### config.mk
export PLATFORM = ihp-sg13g2
export DESIGN_NAME = kbd_event_ctrl
export DESIGN_NICKNAME = d
export VERILOG_FILES = /design/src/rtl/kbd_event_ctrl.sv
export SDC_FILE = /design/constraint.sdc
export NUM_CORES = 1
export LEC_CHECK = 0
export ABC_AREA = 1
export BUFFER_PORTS_ARGS = -buffer_cell sg13g2_buf_4
export CORE_ASPECT_RATIO = 0.5
export CORE_MARGIN = 24
export CORE_UTILIZATION = 32
export CTS_CLUSTER_SIZE = 7
export DETAILED_ROUTE_END_ITERATION = 12
export PLACE_DENSITY = 0.55
export SETUP_SLACK_MARGIN = 0.05
export SLEW_MARGIN = 25
export SYNTH_ARGS = -nofsm -noshare
export SYNTH_HDL_FRONTEND = slang
export SYNTH_SLANG_ARGS = --single-unit
export TNS_END_PERCENT = 10
### constraint.sdc
create_clock -name clk -period 2 [get_ports clk]
set_input_delay 0.1 -clock clk [delete_from_list [all_inputs] [get_ports clk]]
set_output_delay 0.1 -clock clk [all_outputs]
set_load 0.005 [all_outputs]
### src/rtl/kbd_event_ctrl.sv
// PS/2 key-event controller: pops raw set-2 bytes from ps2_kbd, folds E0/F0 prefixes
// into 16-bit key events, buffers them and serves them over an STB/ACK register slave.
module kbd_event_ctrl #(
    parameter int DEPTH_LOG2 = 4
) (
    input  logic        clk,
    input  logic        clrn,
    input  logic [7:0]  kbd_data,
    input  logic        kbd_ready,
    input  logic        kbd_overflow,
    output logic        kbd_rdn,
    input  logic        STB,
    input  logic        WE,
    input  logic [1:0]  ADDR,
    input  logic [31:0] DAT_I,
    output logic [31:0] DAT_O,
    output logic        ACK,
    output logic        INT,
    output logic [1:0]  o_dbg_state
);
    localparam int DEPTH = 1 << DEPTH_LOG2;
    localparam logic [DEPTH_LOG2-1:0] PTR_ONE = DEPTH_LOG2'(1);
    localparam logic [DEPTH_LOG2:0] CNT_ONE = (DEPTH_LOG2 + 1)'(1);
    localparam logic [DEPTH_LOG2:0] CNT_FULL = (DEPTH_LOG2 + 1)'(DEPTH);

    typedef enum logic [1:0] {S_IDLE, S_FETCH, S_DECODE} state_t;

    state_t                r_state, w_next;
    logic [7:0]            r_byte;
    logic                  r_ext, r_brk;
    logic [15:0]           r_mem [DEPTH];
    logic [DEPTH_LOG2-1:0] r_wr_ptr, r_rd_ptr;
    logic [DEPTH_LOG2:0]   r_count;
    logic                  r_sw_ovf, r_hw_ovf, r_int_en, r_int;
    logic                  r_stb_d, r_ack, r_we;
    logic [1:0]            r_addr;
    logic [3:0]            r_wdata;
    logic [31:0]           w_rdata;
    logic                  w_empty, w_full, w_prefix, w_push_req, w_push, w_pop, w_flush;
    logic                  w_bus_wr, w_bus_rd, w_accept, w_sw_clr, w_hw_clr, w_ctrl_wr;
    logic                  w_unused_dat;

    assign w_unused_dat = ^DAT_I[31:4];

    // Fetch FSM: kbd_rdn is low only while in FETCH, so async reset releases it at once.
    always_ff @(posedge clk or negedge clrn) begin
        if (!clrn) r_state <= S_IDLE;
        else       r_state <= w_next;
    end

    always_comb begin
        w_next  = r_state;
        kbd_rdn = 1'b1;
        case (r_state)
            S_IDLE:   if (kbd_ready) w_next = S_FETCH;
            S_FETCH:  begin
                kbd_rdn = 1'b0;
                w_next  = S_DECODE;
            end
            S_DECODE: w_next = S_IDLE;
            default:  w_next = S_IDLE;
        endcase
    end

    assign o_dbg_state = r_state;

    assign w_empty    = (r_count == '0);
    assign w_full     = (r_count == CNT_FULL);
    assign w_prefix   = (r_byte == 8'hE0) || (r_byte == 8'hF0);
    assign w_push_req = (r_state == S_DECODE) && !w_prefix;
    assign w_bus_wr   = r_ack && r_we;
    assign w_bus_rd   = r_ack && !r_we;
    assign w_accept   = STB && !r_stb_d;
    assign w_ctrl_wr  = w_bus_wr && (r_addr == 2'd2);
    assign w_flush    = w_ctrl_wr && r_wdata[1];
    assign w_sw_clr   = w_bus_wr && (r_addr == 2'd1) && r_wdata[2];
    assign w_hw_clr   = w_bus_wr && (r_addr == 2'd1) && r_wdata[3];
    assign w_pop      = w_bus_rd && (r_addr == 2'd0) && !w_empty;
    // A full FIFO drops the push even when a pop frees a slot in the same cycle.
    assign w_push     = w_push_req && !w_full && !w_flush;

    always_ff @(posedge clk or negedge clrn) begin
        if (!clrn) begin
            r_byte <= '0;
            r_ext  <= 1'b0;
            r_brk  <= 1'b0;
        end else begin
            if (r_state == S_FETCH) r_byte <= kbd_data;
            if (w_flush) begin
                r_ext <= 1'b0;
                r_brk <= 1'b0;
            end else if (r_state == S_DECODE) begin
                if (r_byte == 8'hE0) r_ext <= 1'b1;
                else if (r_byte == 8'hF0) r_brk <= 1'b1;
                else begin
                    r_ext <= 1'b0;
                    r_brk <= 1'b0;
                end
            end
        end
    end

    always_ff @(posedge clk) begin
        if (w_push) r_mem[r_wr_ptr] <= {r_brk, r_ext, 6'b0, r_byte};
    end

    always_ff @(posedge clk or negedge clrn) begin
        if (!clrn) begin
            r_wr_ptr <= '0;
            r_rd_ptr <= '0;
            r_count  <= '0;
        end else if (w_flush) begin
            r_wr_ptr <= '0;
            r_rd_ptr <= '0;
            r_count  <= '0;
        end else begin
            if (w_push) r_wr_ptr <= r_wr_ptr + PTR_ONE;
            if (w_pop)  r_rd_ptr <= r_rd_ptr + PTR_ONE;
            case ({w_push, w_pop})
                2'b10:   r_count <= r_count + CNT_ONE;
                2'b01:   r_count <= r_count - CNT_ONE;
                default: r_count <= r_count;
            endcase
        end
    end

    // Sticky flags: a set condition beats a clear-write in the same cycle.
    always_ff @(posedge clk or negedge clrn) begin
        if (!clrn) begin
            r_sw_ovf <= 1'b0;
            r_hw_ovf <= 1'b0;
            r_int_en <= 1'b0;
            r_int    <= 1'b0;
        end else begin
            r_sw_ovf <= (w_push_req && w_full) || (r_sw_ovf && !w_sw_clr);
            r_hw_ovf <= kbd_overflow || (r_hw_ovf && !w_hw_clr);
            if (w_ctrl_wr) r_int_en <= r_wdata[0];
            r_int <= r_int_en && !w_empty;
        end
    end

    // Accept on the rising edge of STB; the access executes during the ACK cycle.
    always_ff @(posedge clk or negedge clrn) begin
        if (!clrn) begin
            r_stb_d <= 1'b0;
            r_ack   <= 1'b0;
            r_we    <= 1'b0;
            r_addr  <= '0;
            r_wdata <= '0;
        end else begin
            r_stb_d <= STB;
            r_ack   <= w_accept;
            if (w_accept) begin
                r_we    <= WE;
                r_addr  <= ADDR;
                r_wdata <= DAT_I[3:0];
            end
        end
    end

    always_comb begin
        w_rdata = '0;
        case (r_addr)
            2'd0: if (!w_empty) w_rdata[15:0] = r_mem[r_rd_ptr];
            2'd1: begin
                w_rdata[0] = !w_empty;
                w_rdata[1] = w_full;
                w_rdata[2] = r_sw_ovf;
                w_rdata[3] = r_hw_ovf;
                w_rdata[8 +: DEPTH_LOG2 + 1] = r_count;
            end
            2'd2:    w_rdata[0] = r_int_en;
            default: w_rdata = '0;
        endcase
    end

    assign DAT_O = w_bus_rd ? w_rdata : '0;
    assign ACK   = r_ack;
    assign INT   = r_int;
endmodule

### Word-level counts from Yosys, hierarchy flattened

Memories as Yosys holds them, arrays and structs flattened.
Cells that the tools add are included.

* input port bits: 48
* output and inout port bits: 37
* word-level logic and storage cells: 96
* memories: 1
* flip-flop bits (word level): 38
* memory bits (writable): 160
* bits in read-only memories: 0
* latch bits: 0

Memory list
* r_mem: words 16, width 10, rd ports 1, clocked after Yosys merged registers in 0, wr ports 1, RTL line 31 `logic [15:0] r_mem [DEPTH];`

* reductions and logical operators: 37
* $lt $le $gt $ge: 0
* multiply operators: 0
* multiplexer cells: 26
* eq/ne operators: 12
* shift operators: 0
* div/mod/pow operators: 0
* add/subtract/negate cells: 4
* bitwise logic cells: 0

Operators with widths (number)
* two-way mux 16 bit: 2
* two-way mux 4 bit: 5
* case mux 5 bit (2 select lines): 2
* logical AND 1 bit: 17
* == test 8 bit, second input constant: 2
* two-way mux 1 bit: 11
* adder 4 x 1 -> 4 bit, second input constant: 2
* zero test 1 bit: 8
* == test 2 x 1 -> 1 bit, second input constant: 3
* == test 2 bit, second input constant: 3
* case mux 3 bit (2 select lines): 1
* nonzero test 2 bit: 3
* adder 5 x 1 -> 5 bit, second input constant: 1
* == test 5 bit, second input constant: 1
* zero test 5 bit: 1
* two-way mux 5 bit: 1
* subtractor 5 x 1 -> 5 bit, second input constant: 1
* zero test 2 bit: 2
* inequality test 2 bit, second input constant: 2
* case mux 2 bit (2 select lines): 1
* AND reduction 2 bit: 2
* logical OR 1 bit: 3
* two-way mux 3 bit: 1
* inequality test 3 bit, second input constant: 1
* 3 further kinds: 3

### Logic depth before layout (Yosys ltp)

Gate-level depths: netlist (run 1).

* depth in word-level cells: 9
* gate-level depth with buffers: 14
* depth with buffers taken out: 13

### Least setup slack after synthesis (run 1)

OpenSTA, ideal clock, no wires.

* path type: flip-flop to flip-flop
* start point: register r_ack (netlist: ACK)
* end point: register r_count[2]
* data required time: 1.872 ns
* buffers on the path: 1
* arrival time: 1.031 ns
* stages on the path, launching flop included: 13
* path slack: 0.842 ns
* path through: dfrbpq_1 nand2_2 nor3_2 buf_8 nor2_2 nand2_2 nand2_2 inv_1 nand2_2 nand2_1 nand2b_1 nand3_1 o21ai_1

* cells in the longest elaborated chain, start to end: 8
* elaborated cells on any way between the ends: 13
* classes of those cells: eq/ne (2); mux (2); reduce/logical (9)

RTL lines
* start: declaration: RTL line 35 `logic r_stb_d, r_ack, r_we;`
* start signal: assignment: RTL line 152 `r_ack <= w_accept;`
* logical AND 1 bit: RTL line 71 `assign w_bus_wr = r_ack && r_we;`
* logical AND 1 bit: RTL line 74 `assign w_ctrl_wr = w_bus_wr && (r_addr == 2'd2);`
* logical AND 1 bit: RTL line 75 `assign w_flush = w_ctrl_wr && r_wdata[1];`
* zero test 1 bit: RTL line 80 `assign w_push = w_push_req && !w_full && !w_flush;`
* logical AND 1 bit: RTL line 80
* == test 2 x 1 -> 1 bit / == test 2 bit (equally long branches): RTL line 119 `case ({w_push, w_pop})`
* case mux 5 bit (2 select lines): RTL line 119
* two-way mux 5 bit: RTL line 112 `end else if (w_flush) begin`
* end signal: assignment: RTL line 120 `2'b10: r_count <= r_count + CNT_ONE;`
* end signal: assignment: RTL line 121 `2'b01: r_count <= r_count - CNT_ONE;`
* end signal: assignment: RTL line 122 `default: r_count <= r_count;`
* end: declaration: RTL line 33 `logic [DEPTH_LOG2:0] r_count;`

Parallel ways exist; a longest one is shown, timed or not.
A chain may end at the register's enable or synchronous reset.

### Final worst setup path (run 1)

* start point: register r_rd_ptr[0]
* end point: output port DAT_O[6]

* cells in the longest elaborated chain, start to end: 4

RTL lines
* start: declaration: RTL line 32 `logic [DEPTH_LOG2-1:0] r_wr_ptr, r_rd_ptr;`
* start signal: assignment: RTL line 118 `if (w_pop) r_rd_ptr <= r_rd_ptr + PTR_ONE;`
* memory read (16 x 10 bit)
* two-way mux 16 bit: RTL line 164 `2'd0: if (!w_empty) w_rdata[15:0] = r_mem[r_rd_ptr];`
* two-way mux 4 bit: RTL line 163 `case (r_addr)`
* two-way mux 16 bit: RTL line 177 `assign DAT_O = w_bus_rd ? w_rdata : '0;`
* end: declaration: RTL line 16 `output logic [31:0] DAT_O,`

Every way passes these cells.

==> out/qor.txt, run 1 <==
status: complete, but fails checks
violated checks: max-fanout violations
Pleak: 2020 nW
CTS tree: built
grt ovf: 0
drt wl/cell: 25.7 µm
PD cells: 751 mW/mm²
Placed Area: 0.0190 mm²
Max H-tree Level: 5
initial antenna violation count: 0
crit path kind: register to primary output
hold path startpoint: r_mem[9][7]
end of the worst hold path: r_mem[9][7]
nets@finish: 1427
r2r setup slk: 0.27 ns
# DRC: 0
CTS root buf: buf_16
Vert. Die Dim: 212 µm
n_diodes: 0
Final setup viols: 0
Die Area: 0.0794 mm²
Hold Crit Depth: 2
clock skew: 0.00331 ns
fin area: 0.0216 mm²
Synth Cell Area: 0.0171 mm²
starting DRC count in detailed routing: 338
share of the clock period used by the worst path: 89.9%
latest clock arrival within the worst-skew pair: 0.29 ns
Worst Reg-to-Reg Cells: 9
Tapcells: 0
Initial Util: 33.0%
vias in the first global route: 8210
first-pass GRT wire length: 55300 µm
ratio of cells with drive above 1 in the final layout: 9.91%
Detailed Place HPWL: 26900 µm
Mapped Cells: 1069
postcts setup bufs: 0
total track usage: 5.90%
CTS Buf Count: 49
Synthesis Warnings: 1
Final Hold Viols: 0
Detailed Route WL: 35500 µm
Clock transition at path regs: 0.02 ns
WP data arrival: 1.70 ns
worst slew pin tran: 0.509 ns
CP max FO: 8
I/O pin count: 85
syn avg cell area: 16.0 µm²
worst-case clock buffer depth: 3
max-fanout violation count: 1
CP Capture Type: primary output
Buffers on Ports: 39
worst hold slack: 0.284 ns
distinct cell type count after synthesis: 31
FF-to-FF Start: o_dbg_state[1]
sequential area share after synthesis: 56.7%
fillers: 3176
Fmax: 0.556 GHz
RSZ-0062 raised after global routing: true
drt first pass iters: 5
Design Power: 16.2 mW
VDD IR max: 10.2 mV
Routed Antenna Nets: 0
Worst slew margin: 79.7%
Vias: 7825
core box area: 0.0519 mm²
largest net degree at the start of global routing: 17
type of origin of the critical path: register
Worst Hold Class: register to register
Clock Sink Count: 198
area grow syn2layout: 26.3%
Cell Rows: 42
Final Critical Period: 1.80 ns
Via density: 5.66
Synth Register Bits: 198
max-capacitance violation count: 0
critical register-to-register path endpoint: r_mem[5][7]
Slew Viols, Final: 0
Placer Congestion: 0.499
aggregate negative setup slack: 0 ns
Die Wd: 375 µm
Data required, critical path: 1.90 ns
cells in the mapped netlist, drive strengths merged:
| cell | n | area, µm² |
|---|---|---|
| or3 | 1 | 12.7 |
| nand3 | 93 | 844 |
| a21o | 2 | 25.4 |
| nand3b | 1 | 12.7 |
| inv | 41 | 249 |
| nor2b | 6 | 58.1 |
| nand4 | 2 | 21.8 |
| mux2 | 1 | 18.1 |
| nor3 | 16 | 160 |
| tielo | 1 | 7.26 |
| nand2 | 217 | 1610 |
| buf | 94 | 826 |
| o21ai | 174 | 1580 |
| dfrbpq | 198 | 9700 |
| a22oi | 20 | 217 |
| and2 | 2 | 18.1 |
| a221oi | 2 | 29.0 |
| nor2 | 48 | 374 |
| nand2b | 82 | 744 |
| a21oi | 67 | 613 |
| tiehi | 1 | 7.26 |
cells in the final DEF, fill, tap and decap left out, drive strengths merged, types with 20 or more instances in the layout:
| cell type | count |
|---|---|
| a22oi | 20 |
| o21ai | 174 |
| nand2b | 82 |
| nand3 | 93 |
| inv | 47 |
| buf | 208 |
| nand2 | 217 |
| dfrbpq | 198 |
| a21oi | 67 |
| tiehi | 160 |
| nor2 | 48 |
per-stage QoR:
step                worst slack, ns  cells  util [%]
finish                        0.203   1383      41.7
global route                 0.0511   1383      41.7
CTS                          0.0147   1383      41.6
detailed placement            0.311   1309      36.7
global placement              0.319   1309      36.7
floorplan                     0.842   1244         -
state kept, by name, summed over array words and instances, names as in the netlist:
| signal | count |
|---|---|
| r_mem | 160 |
| r_byte | 8 |
| r_count | 5 |
| r_rd_ptr | 4 |
| r_wdata | 4 |
| r_wr_ptr | 4 |
| o_dbg_state | 2 |
| r_addr | 2 |
| ACK | 1 |
| INT | 1 |
| r_brk | 1 |
| r_ext | 1 |
| r_hw_ovf | 1 |
| r_int_en | 1 |
| r_stb_d | 1 |
| r_sw_ovf | 1 |
| r_we | 1 |
final cells by class:
class                           instances  area (µm²)  share of cell area (%)
Clock buffer                           49        2220                    10.3
Inverter                               41         254                    1.17
Tie cell                              177        1280                    5.94
Sequential cell                       198        9700                    44.9
Multi-Input combinational cell        734        6340                    29.3
Clock inverter                          6        32.7                   0.151
Timing Repair Buffer                  178        1790                    8.26
power breakdown:
group	internal [mW]	switching [mW]
logic	1.28	2.07
clock network	3.56	1.42
registers	7.39	0.535
total	12.2	4.02
worst max-delay path by stage:
stage | startpoint | endpoint | slack [ns]
after floorplan | ACK | r_count[2] | 0.84
after global placement | r_rd_ptr[0] | DAT_O[1] | 0.32
after detailed placement | o_dbg_state[1] | r_mem[5][7] | 0.31
after CTS | r_rd_ptr[0] | DAT_O[0] | 0.01
after global routing | r_rd_ptr[0] | DAT_O[6] | 0.05
final | r_rd_ptr[0] | DAT_O[6] | 0.20
per-layer routing:
layer,track usage (%),vias up,wire length (µm)
Metal5,0,-,30
Metal4,0.0321,2,634
Metal3,10.2,117,16600
Metal2,13.8,3560,18300
Metal1,-,4146,-
critical path, stage by stage (launching register included):
cell	delay, ns
dfrbpq_2	0.26
nand2_1	0.10
inv_1	0.19
buf_1	0.21
a21oi_1	0.10
nand3_1	0.07
nand2_1	0.11
a221oi_1	0.21
buf_4	0.15
cell families after synthesis:
kind of cell	count (synthesis)	synth area share (%)
AO/OA/AOI/OAI	265	14.4
buffers and inverters	135	6.27
flip-flops	198	56.7
multiplexers	1	0.106
other	2	0.0848
AND/OR/NAND/NOR	468	22.5
repair_timing:
action,CTS,global route
pin swaps,0,0
gates resized for setup,2,10
hold buffers,19,0
endpoints found under the setup margin,7,10
hold endpoints to repair,21,0
Power figures use the tool's default switching activity.
==> inputs of run 2 (changes only) <==
Settings changed: CORE_ASPECT_RATIO 0.5 to unset, CORE_UTILIZATION 32 to 35, PLACE_DENSITY 0.55 to 0.59.
==> out/qor.txt, run 2 (same netlist as run 1, synthesis figures left out) <==
status: complete, but fails checks (unchanged)
violated checks: max-fanout violations (unchanged)
first-pass GRT wire length: 52100 µm (was 55300 µm)
Routed Antenna Nets: 0 (unchanged)
Pleak: 1760 nW (was 2020 nW)
latest clock arrival within the worst-skew pair: 0.37 ns (was 0.29 ns)
commonest non-fill, non-tap cell in the layout: nand2_1 (unchanged)
VDD IR max: 12.3 mV (was 10.2 mV)
Die Wd: 269 µm (was 375 µm)
Vert. Die Dim: 269 µm (was 212 µm)
Final Critical Period: 1.80 ns (about the same)
Slew Viols, Final: 0 (unchanged)
starting DRC count in detailed routing: 271 (was 338)
Placer Congestion: 0.478 (was 0.499)
post-route insts no fill: 1387 (was 1383)
Buffers on Ports: 39 (unchanged)
Max H-tree Level: 5 (unchanged)
I/O pin count: 85 (unchanged)
Top reg by flops: r_mem (unchanged)
Tapcells: 0 (unchanged)
vias in the first global route: 7754 (was 8210)
total track usage: 6.19% (was 5.90%)
r2r setup slk: 0.29 ns (was 0.27 ns)
critical register-to-register path endpoint: r_mem[6][7] (was r_mem[5][7])
drt wl/cell: 24.5 µm (was 25.7 µm)
grt ovf: 0 (unchanged)
Final Hold Viols: 0 (unchanged)
worst slew pin tran: 0.409 ns (was 0.509 ns)
Data required, critical path: 1.90 ns (about the same)
max-fanout violation count: 1 (unchanged)
Initial Util: 36.0% (was 33.0%)
crit path to: DAT_O[6] (unchanged)
ratio of cells with drive above 1 in the final layout: 10.7% (was 9.91%)
core box area: 0.0476 mm² (was 0.0519 mm²)
post-placement cell count: 1310 (was 1309)
CTS tree: built (unchanged)
drt first pass iters: 4 (was 5)
RSZ-0062 raised after global routing: true (unchanged)
Vias: 7677 (was 7825)
Sequential Area: 0.00970 mm² (about the same)
Die Area: 0.0725 mm² (was 0.0794 mm²)
clock skew: 0.00558 ns (was 0.00331 ns)
registers with the most flip-flops: r_mem x160, r_byte x8, r_count x5 (unchanged)
CTS Buf Count: 49 (unchanged)
# DRC: 0 (unchanged)
Final setup viols: 0 (unchanged)
PD cells: 709 mW/mm² (was 751 mW/mm²)
max reg flops: 160 (unchanged)
Detailed Place HPWL: 25900 µm (was 26900 µm)
CP max FO: 8 (unchanged)
Via density: 5.53 (was 5.66)
Fmax: 0.555 GHz (was 0.556 GHz)
Worst Reg-to-Reg Cells: 9 (unchanged)
FF-to-FF Start: o_dbg_state[1] (unchanged)
type of origin of the critical path: register (unchanged)
max-capacitance violation count: 0 (unchanged)
WP data arrival: 1.70 ns (about the same)
share of the clock period used by the worst path: 90.1% (was 89.9%)
nets@finish: 1431 (was 1427)
area grow syn2layout: 22.7% (was 26.3%)
fillers: 2924 (was 3176)
Worst slew margin: 83.7% (was 79.7%)
CTS root buf: buf_8 (was buf_16)
Detailed Route WL: 34000 µm (was 35500 µm)
worst-case clock buffer depth: 3 (unchanged)
Clock transition at path regs: 0.03 ns (was 0.02 ns)
Cell Rows: 57 (was 42)
area occupied by multi-input gates: 0.00634 mm² (unchanged)
crit path kind: register to primary output (unchanged)
Worst Hold Class: primary input to register (was register to register)
CP Capture Type: primary output (unchanged)
Clock Sink Count: 198 (unchanged)
n_diodes: 0 (unchanged)
most frequent cells in the layout: nand2_1, dfrbpq_1, o21ai_1, tiehi, buf_1 (unchanged)
largest net degree at the start of global routing: 17 (unchanged)
aggregate negative setup slack: 0 ns (unchanged)
initial antenna violation count: 0 (unchanged)
crit path from: r_rd_ptr[0] (unchanged)
[run 2: changes by cell type in the layout (fill, tap and decap cells not counted), sizes merged]
cell,change
buf,+4
[run 2: repair_timing]
item                       CTS  global route
hold buffers                19             0
setup endpoints to repair   10            10
pin swaps                    0             1
setup buffers                0             3
hold endpoints to repair    22             0
resized for setup            8            14
[run 2: through the flow]
step	worst slack, ns	util [%]	total power, mW	cell area [µm²]	hold WS [ns]
finish	0.198	44.2	14.9	21000	0.216
global route	0.0386	44.2	15.7	21000	0.171
CTS	0.0109	44.0	15.0	21000	0.170
detailed placement	0.277	40.1	11.3	19100	0.195
global placement	0.337	40.1	11.2	19100	0.194
floorplan	0.842	-	10.1	18400	0.132
[run 2: routing by layer]
layer / track usage [%] / wire length, µm / part of all wire (%)
Metal2: 15.4 / 18500 / 55
Metal4: 0 / 714 / 2.1
Metal3: 9.95 / 14800 / 43
Metal5: 0 / 13 / 0.038
[run 2: worst max-delay path, stage by stage, from the launching register on]
cell and delay, ns:
dfrbpq_2 0.24, buf_1 0.20, buf_2 0.19, o21ai_1 0.09, o21ai_1 0.11, a21oi_1 0.08, a221oi_1 0.25, buf_4 0.17
[run 2: worst min-delay path by stage]
stage / slack (ns) / cells past startpoint / from / to
global placement: 0.19 / 1 / STB / r_stb_d
CTS: 0.17 / 2 / STB / r_stb_d
floorplan: 0.13 / 0 / STB / r_stb_d
global route: 0.17 / 2 / STB / r_stb_d
detailed placement: 0.19 / 1 / STB / r_stb_d
finish: 0.22 / 2 / STB / r_stb_d
[run 2: power breakdown]
part | internal (mW) | switching, mW
clock | 2.38 | 1.22
combinational | 1.35 | 2.05
sequential | 7.38 | 0.527
[run 2: final cells by class]
class / count / area share [%]
flip-flops and latches: 198 / 46.2
multi-input cells: 734 / 30.2
repair buffers: 182 / 9.02
clock buffers: 49 / 7.16
tie cells: 177 / 6.11
inverters: 41 / 1.21
clock inverters: 6 / 0.155
==> inputs of run 3 (changes only) <==
Settings changed: ABC_AREA 1 to unset.
==> out/qor.txt, run 3 <==
RSZ-0062 raised after global routing: true (unchanged)
CP Capture Type: primary output (unchanged)
area grow syn2layout: 19.4% (was 22.7%)
Vert. Die Dim: 271 µm (was 269 µm)
Via density: 5.86 (was 5.53)
# DRC: 0 (unchanged)
most common library cells after synthesis: dfrbpq_1, mux2_1, mux4_1 (was nand2_1, dfrbpq_1, o21ai_1)
VDD IR max: 10.9 mV (was 12.3 mV)
CTS Buf Count: 49 (unchanged)
Design Power: 14.2 mW (was 14.9 mW)
Detailed Place HPWL: 22900 µm (was 25900 µm)
Data required, critical path: 1.90 ns (about the same)
Metal2 wire length: 15700 µm (was 18500 µm)
Final Critical Period: 1.84 ns (was 1.80 ns)
starting DRC count in detailed routing: 230 (was 271)
Die Area: 0.0733 mm² (was 0.0725 mm²)
Initial Util: 35.6% (was 36.0%)
Worst Hold Class: primary input to register (unchanged)
crit path from: r_rd_ptr[0] (unchanged)
sw frac: 20.3% (was 25.5%)
ratio of cells with drive above 1 in the final layout: 12.1% (was 10.7%)
clock skew: 0.0196 ns (was 0.00558 ns)
Main synth FF type: dfrbpq_1 (unchanged)
Metal4 routed WL: 283 µm (was 714 µm)
WP data arrival: 1.74 ns (was 1.70 ns)
Metal3 routed WL: 15100 µm (was 14800 µm)
FF-to-FF Start: r_byte[2] (was o_dbg_state[1])
r2r setup slk: 0.21 ns (was 0.29 ns)
hold path startpoint: STB (unchanged)
grt ovf: 0 (unchanged)
latest clock arrival within the worst-skew pair: 0.39 ns (was 0.37 ns)
largest net degree at the start of global routing: 17 (unchanged)
Hold Crit Depth: 2 (unchanged)
core box area: 0.0487 mm² (was 0.0476 mm²)
clock share of power: 25.3% (was 24.2%)
critical-path cell list: buf_2 > buf_2 > mux4_1 > a22oi_1 > nand3_1 > a22oi_1 > inv_1 > buf_4 (was buf_1 > buf_2 > o21ai_1 > o21ai_1 > a21oi_1 > a221oi_1 > buf_4)
Fmax: 0.543 GHz (was 0.555 GHz)
status: complete, but fails checks (unchanged)
Placer Congestion: 0.507 (was 0.478)
Max H-tree Level: 5 (unchanged)
PD cells: 687 mW/mm² (was 709 mW/mm²)
CP bufs+invs: 4 (was 3)
Synth Cell Area: 0.0174 mm² (was 0.0171 mm²)
commonest non-fill, non-tap cell in the layout: dfrbpq_1 (was nand2_1)
fillers: 2830 (was 2924)
Routed Antenna Nets: 0 (unchanged)
aggregate negative setup slack: 0 ns (unchanged)
post-synth top area share: 55.9% (was 56.7%)
total track usage: 5.74% (was 6.19%)
Synth Register Bits: 198 (unchanged)
Clock transition at path regs: 0.03 ns (about the same)
registers with the most flip-flops: r_mem x160, r_byte x8, r_count x5 (unchanged)
worst slew pin tran: 0.431 ns (was 0.409 ns)
Vias: 5705 (was 7677)
nets@finish: 1017 (was 1431)
sequential fraction of design power: 53.2% (was 53.0%)
max-fanout violation count: 1 (unchanged)
Detailed Route WL: 31100 µm (was 34000 µm)
Critical Path Max Stage Delay: 0.28 ns (was 0.25 ns)
Slew Viols, Final: 0 (unchanged)
end of the worst hold path: r_stb_d (unchanged)
Pleak: 1890 nW (was 1760 nW)
Die Wd: 271 µm (was 269 µm)
Placed Area: 0.0189 mm² (was 0.0191 mm²)
critical register-to-register path endpoint: r_mem[10][4] (was r_mem[6][7])
Worst slew margin: 82.8% (was 83.7%)
post-synth top area cell: dfrbpq_1 (unchanged)
drt first pass iters: 4 (unchanged)
Cell Rows: 58 (was 57)
sequential area share after synthesis: 55.9% (was 56.7%)
Final setup viols: 0 (unchanged)
Final Hold Viols: 0 (unchanged)
worst-case clock buffer depth: 3 (unchanged)
Psw: 2.89 mW (was 3.80 mW)
fin area: 0.0207 mm² (was 0.0210 mm²)
max-capacitance violation count: 0 (unchanged)
Top reg by flops: r_mem (unchanged)
first-pass GRT wire length: 46800 µm (was 52100 µm)
CP max stage cell: mux4_1 (was a221oi_1)
Synth area leaders: dfrbpq_1, mux2_1, mux4_1 (was dfrbpq_1, o21ai_1, nand2_1)
distinct cell type count after synthesis: 34 (was 31)
CTS tree: built (unchanged)
Worst Reg-to-Reg Cells: 8 (was 9)
max reg flops: 160 (unchanged)
CP max FO: 7 (was 8)
Tapcells: 0 (unchanged)
I/O pin count: 85 (unchanged)
Setup Slack @ Placement: 0.212 ns (was 0.277 ns)
vias in the first global route: 6324 (was 7754)
Comb pwr share: 21.5% (was 22.8%)
final setup margin: 0.158 ns (was 0.198 ns)
violated checks: max-fanout violations (unchanged)
share of the clock period used by the worst path: 92.1% (was 90.1%)
Mapped Cells: 679 (was 1069)
count leader, synth: dfrbpq_1 (was nand2_1)
Int Power: 11.3 mW (was 11.1 mW)
Sequential Area: 0.00970 mm² (about the same)
CTS root buf: buf_8 (unchanged)
most frequent cells in the layout: dfrbpq_1, mux2_1, tiehi, buf_1, mux4_1 (was nand2_1, dfrbpq_1, o21ai_1, tiehi, buf_1)
drt wl/cell: 31.9 µm (was 24.5 µm)
n_diodes: 0 (unchanged)
Buffers on Ports: 39 (unchanged)
cell family with most CP delay: buffers and inverters (unchanged)
type of origin of the critical path: register (unchanged)
initial antenna violation count: 0 (unchanged)
crit path kind: register to primary output (unchanged)
Synthesis Warnings: 1 (unchanged)
area occupied by multi-input gates: 0.00645 mm² (was 0.00634 mm²)
syn avg cell area: 25.6 µm² (was 16.0 µm²)
Clock Sink Count: 198 (unchanged)
## run 3: cell types whose count changed after synthesis, sizes merged, moves of 8 or more
| cell | previous run | this run |
|---|---|---|
| nand2 | 217 | 20 |
| mux2 | 1 | 176 |
| o21ai | 174 | 9 |
| nand2b | 82 | 5 |
| nand3 | 93 | 18 |
| a21oi | 67 | 5 |
| mux4 | 0 | 46 |
| nor2 | 48 | 16 |
| inv | 41 | 16 |
| and2 | 2 | 16 |
| a22oi | 20 | 10 |
| nand4 | 2 | 11 |
| buf | 94 | 86 |
## run 3: routing by layer
layer	GRT usage [%]	vias up	part of all wire (%)
Metal2	13.3	2617	51
Metal4	0	0	0.91
Metal5	0	-	0
Metal1	-	3031	-
Metal3	9.95	57	49
## run 3: power by group through the flow
stage | clock network [mW] | logic, mW | registers, mW
2_1_floorplan | 0 | 2.69 | 7.38
3_3_place_gp | 0 | 3.00 | 7.62
3_5_place_dp | 0 | 3.02 | 7.64
4_1_cts | 3.65 | 3.07 | 7.59
5_1_grt | 3.82 | 3.28 | 7.68
6_report | 3.60 | 3.05 | 7.57
## run 3: how the worst max path moves through the flow
stage	depth (start not counted)	to
floorplan	11	r_mem[3][4]
global placement	8	r_mem[7][5]
detailed placement	8	r_mem[7][5]
CTS	8	DAT_O[1]
global route	7	DAT_O[5]
finish	8	DAT_O[1]
## run 3: logic make-up after synthesis
family / share of synthesized area [%]
muxes: 28.5
DFF: 55.9
and+or+nand+nor: 6.46
buffers and inverters: 6.89
AOI/OAI and AO/OA: 1.58
xor gates and xnor gates: 0.585
other: 0.0836
## run 3: cell type report
type	instances	area share (%)
clock buffer	49	7.26
multi-input combinational	375	31.1
inverter	16	0.420
clock inverter	6	0.158
tie	177	6.20
sequential	198	46.8
timing repair buffer	152	8.04
## run 3: timing repair
item,in CTS,in global routing
endpoints found under the hold margin,22,0
resized for setup,1,1
setup buffers,0,1
hold buffers,19,0
endpoints found under the setup margin,3,5
pin swaps,0,2
## run 3: metrics by stage
step | hold slack (ns) | std cells | util (%)
after CTS | 0.154 | 972 | 42.5
after floorplan | 0.132 | 854 | -
after detailed placement | 0.196 | 898 | 38.7
final | 0.193 | 973 | 42.5
after global routing | 0.125 | 973 | 42.5
after global placement | 0.196 | 898 | 38.7
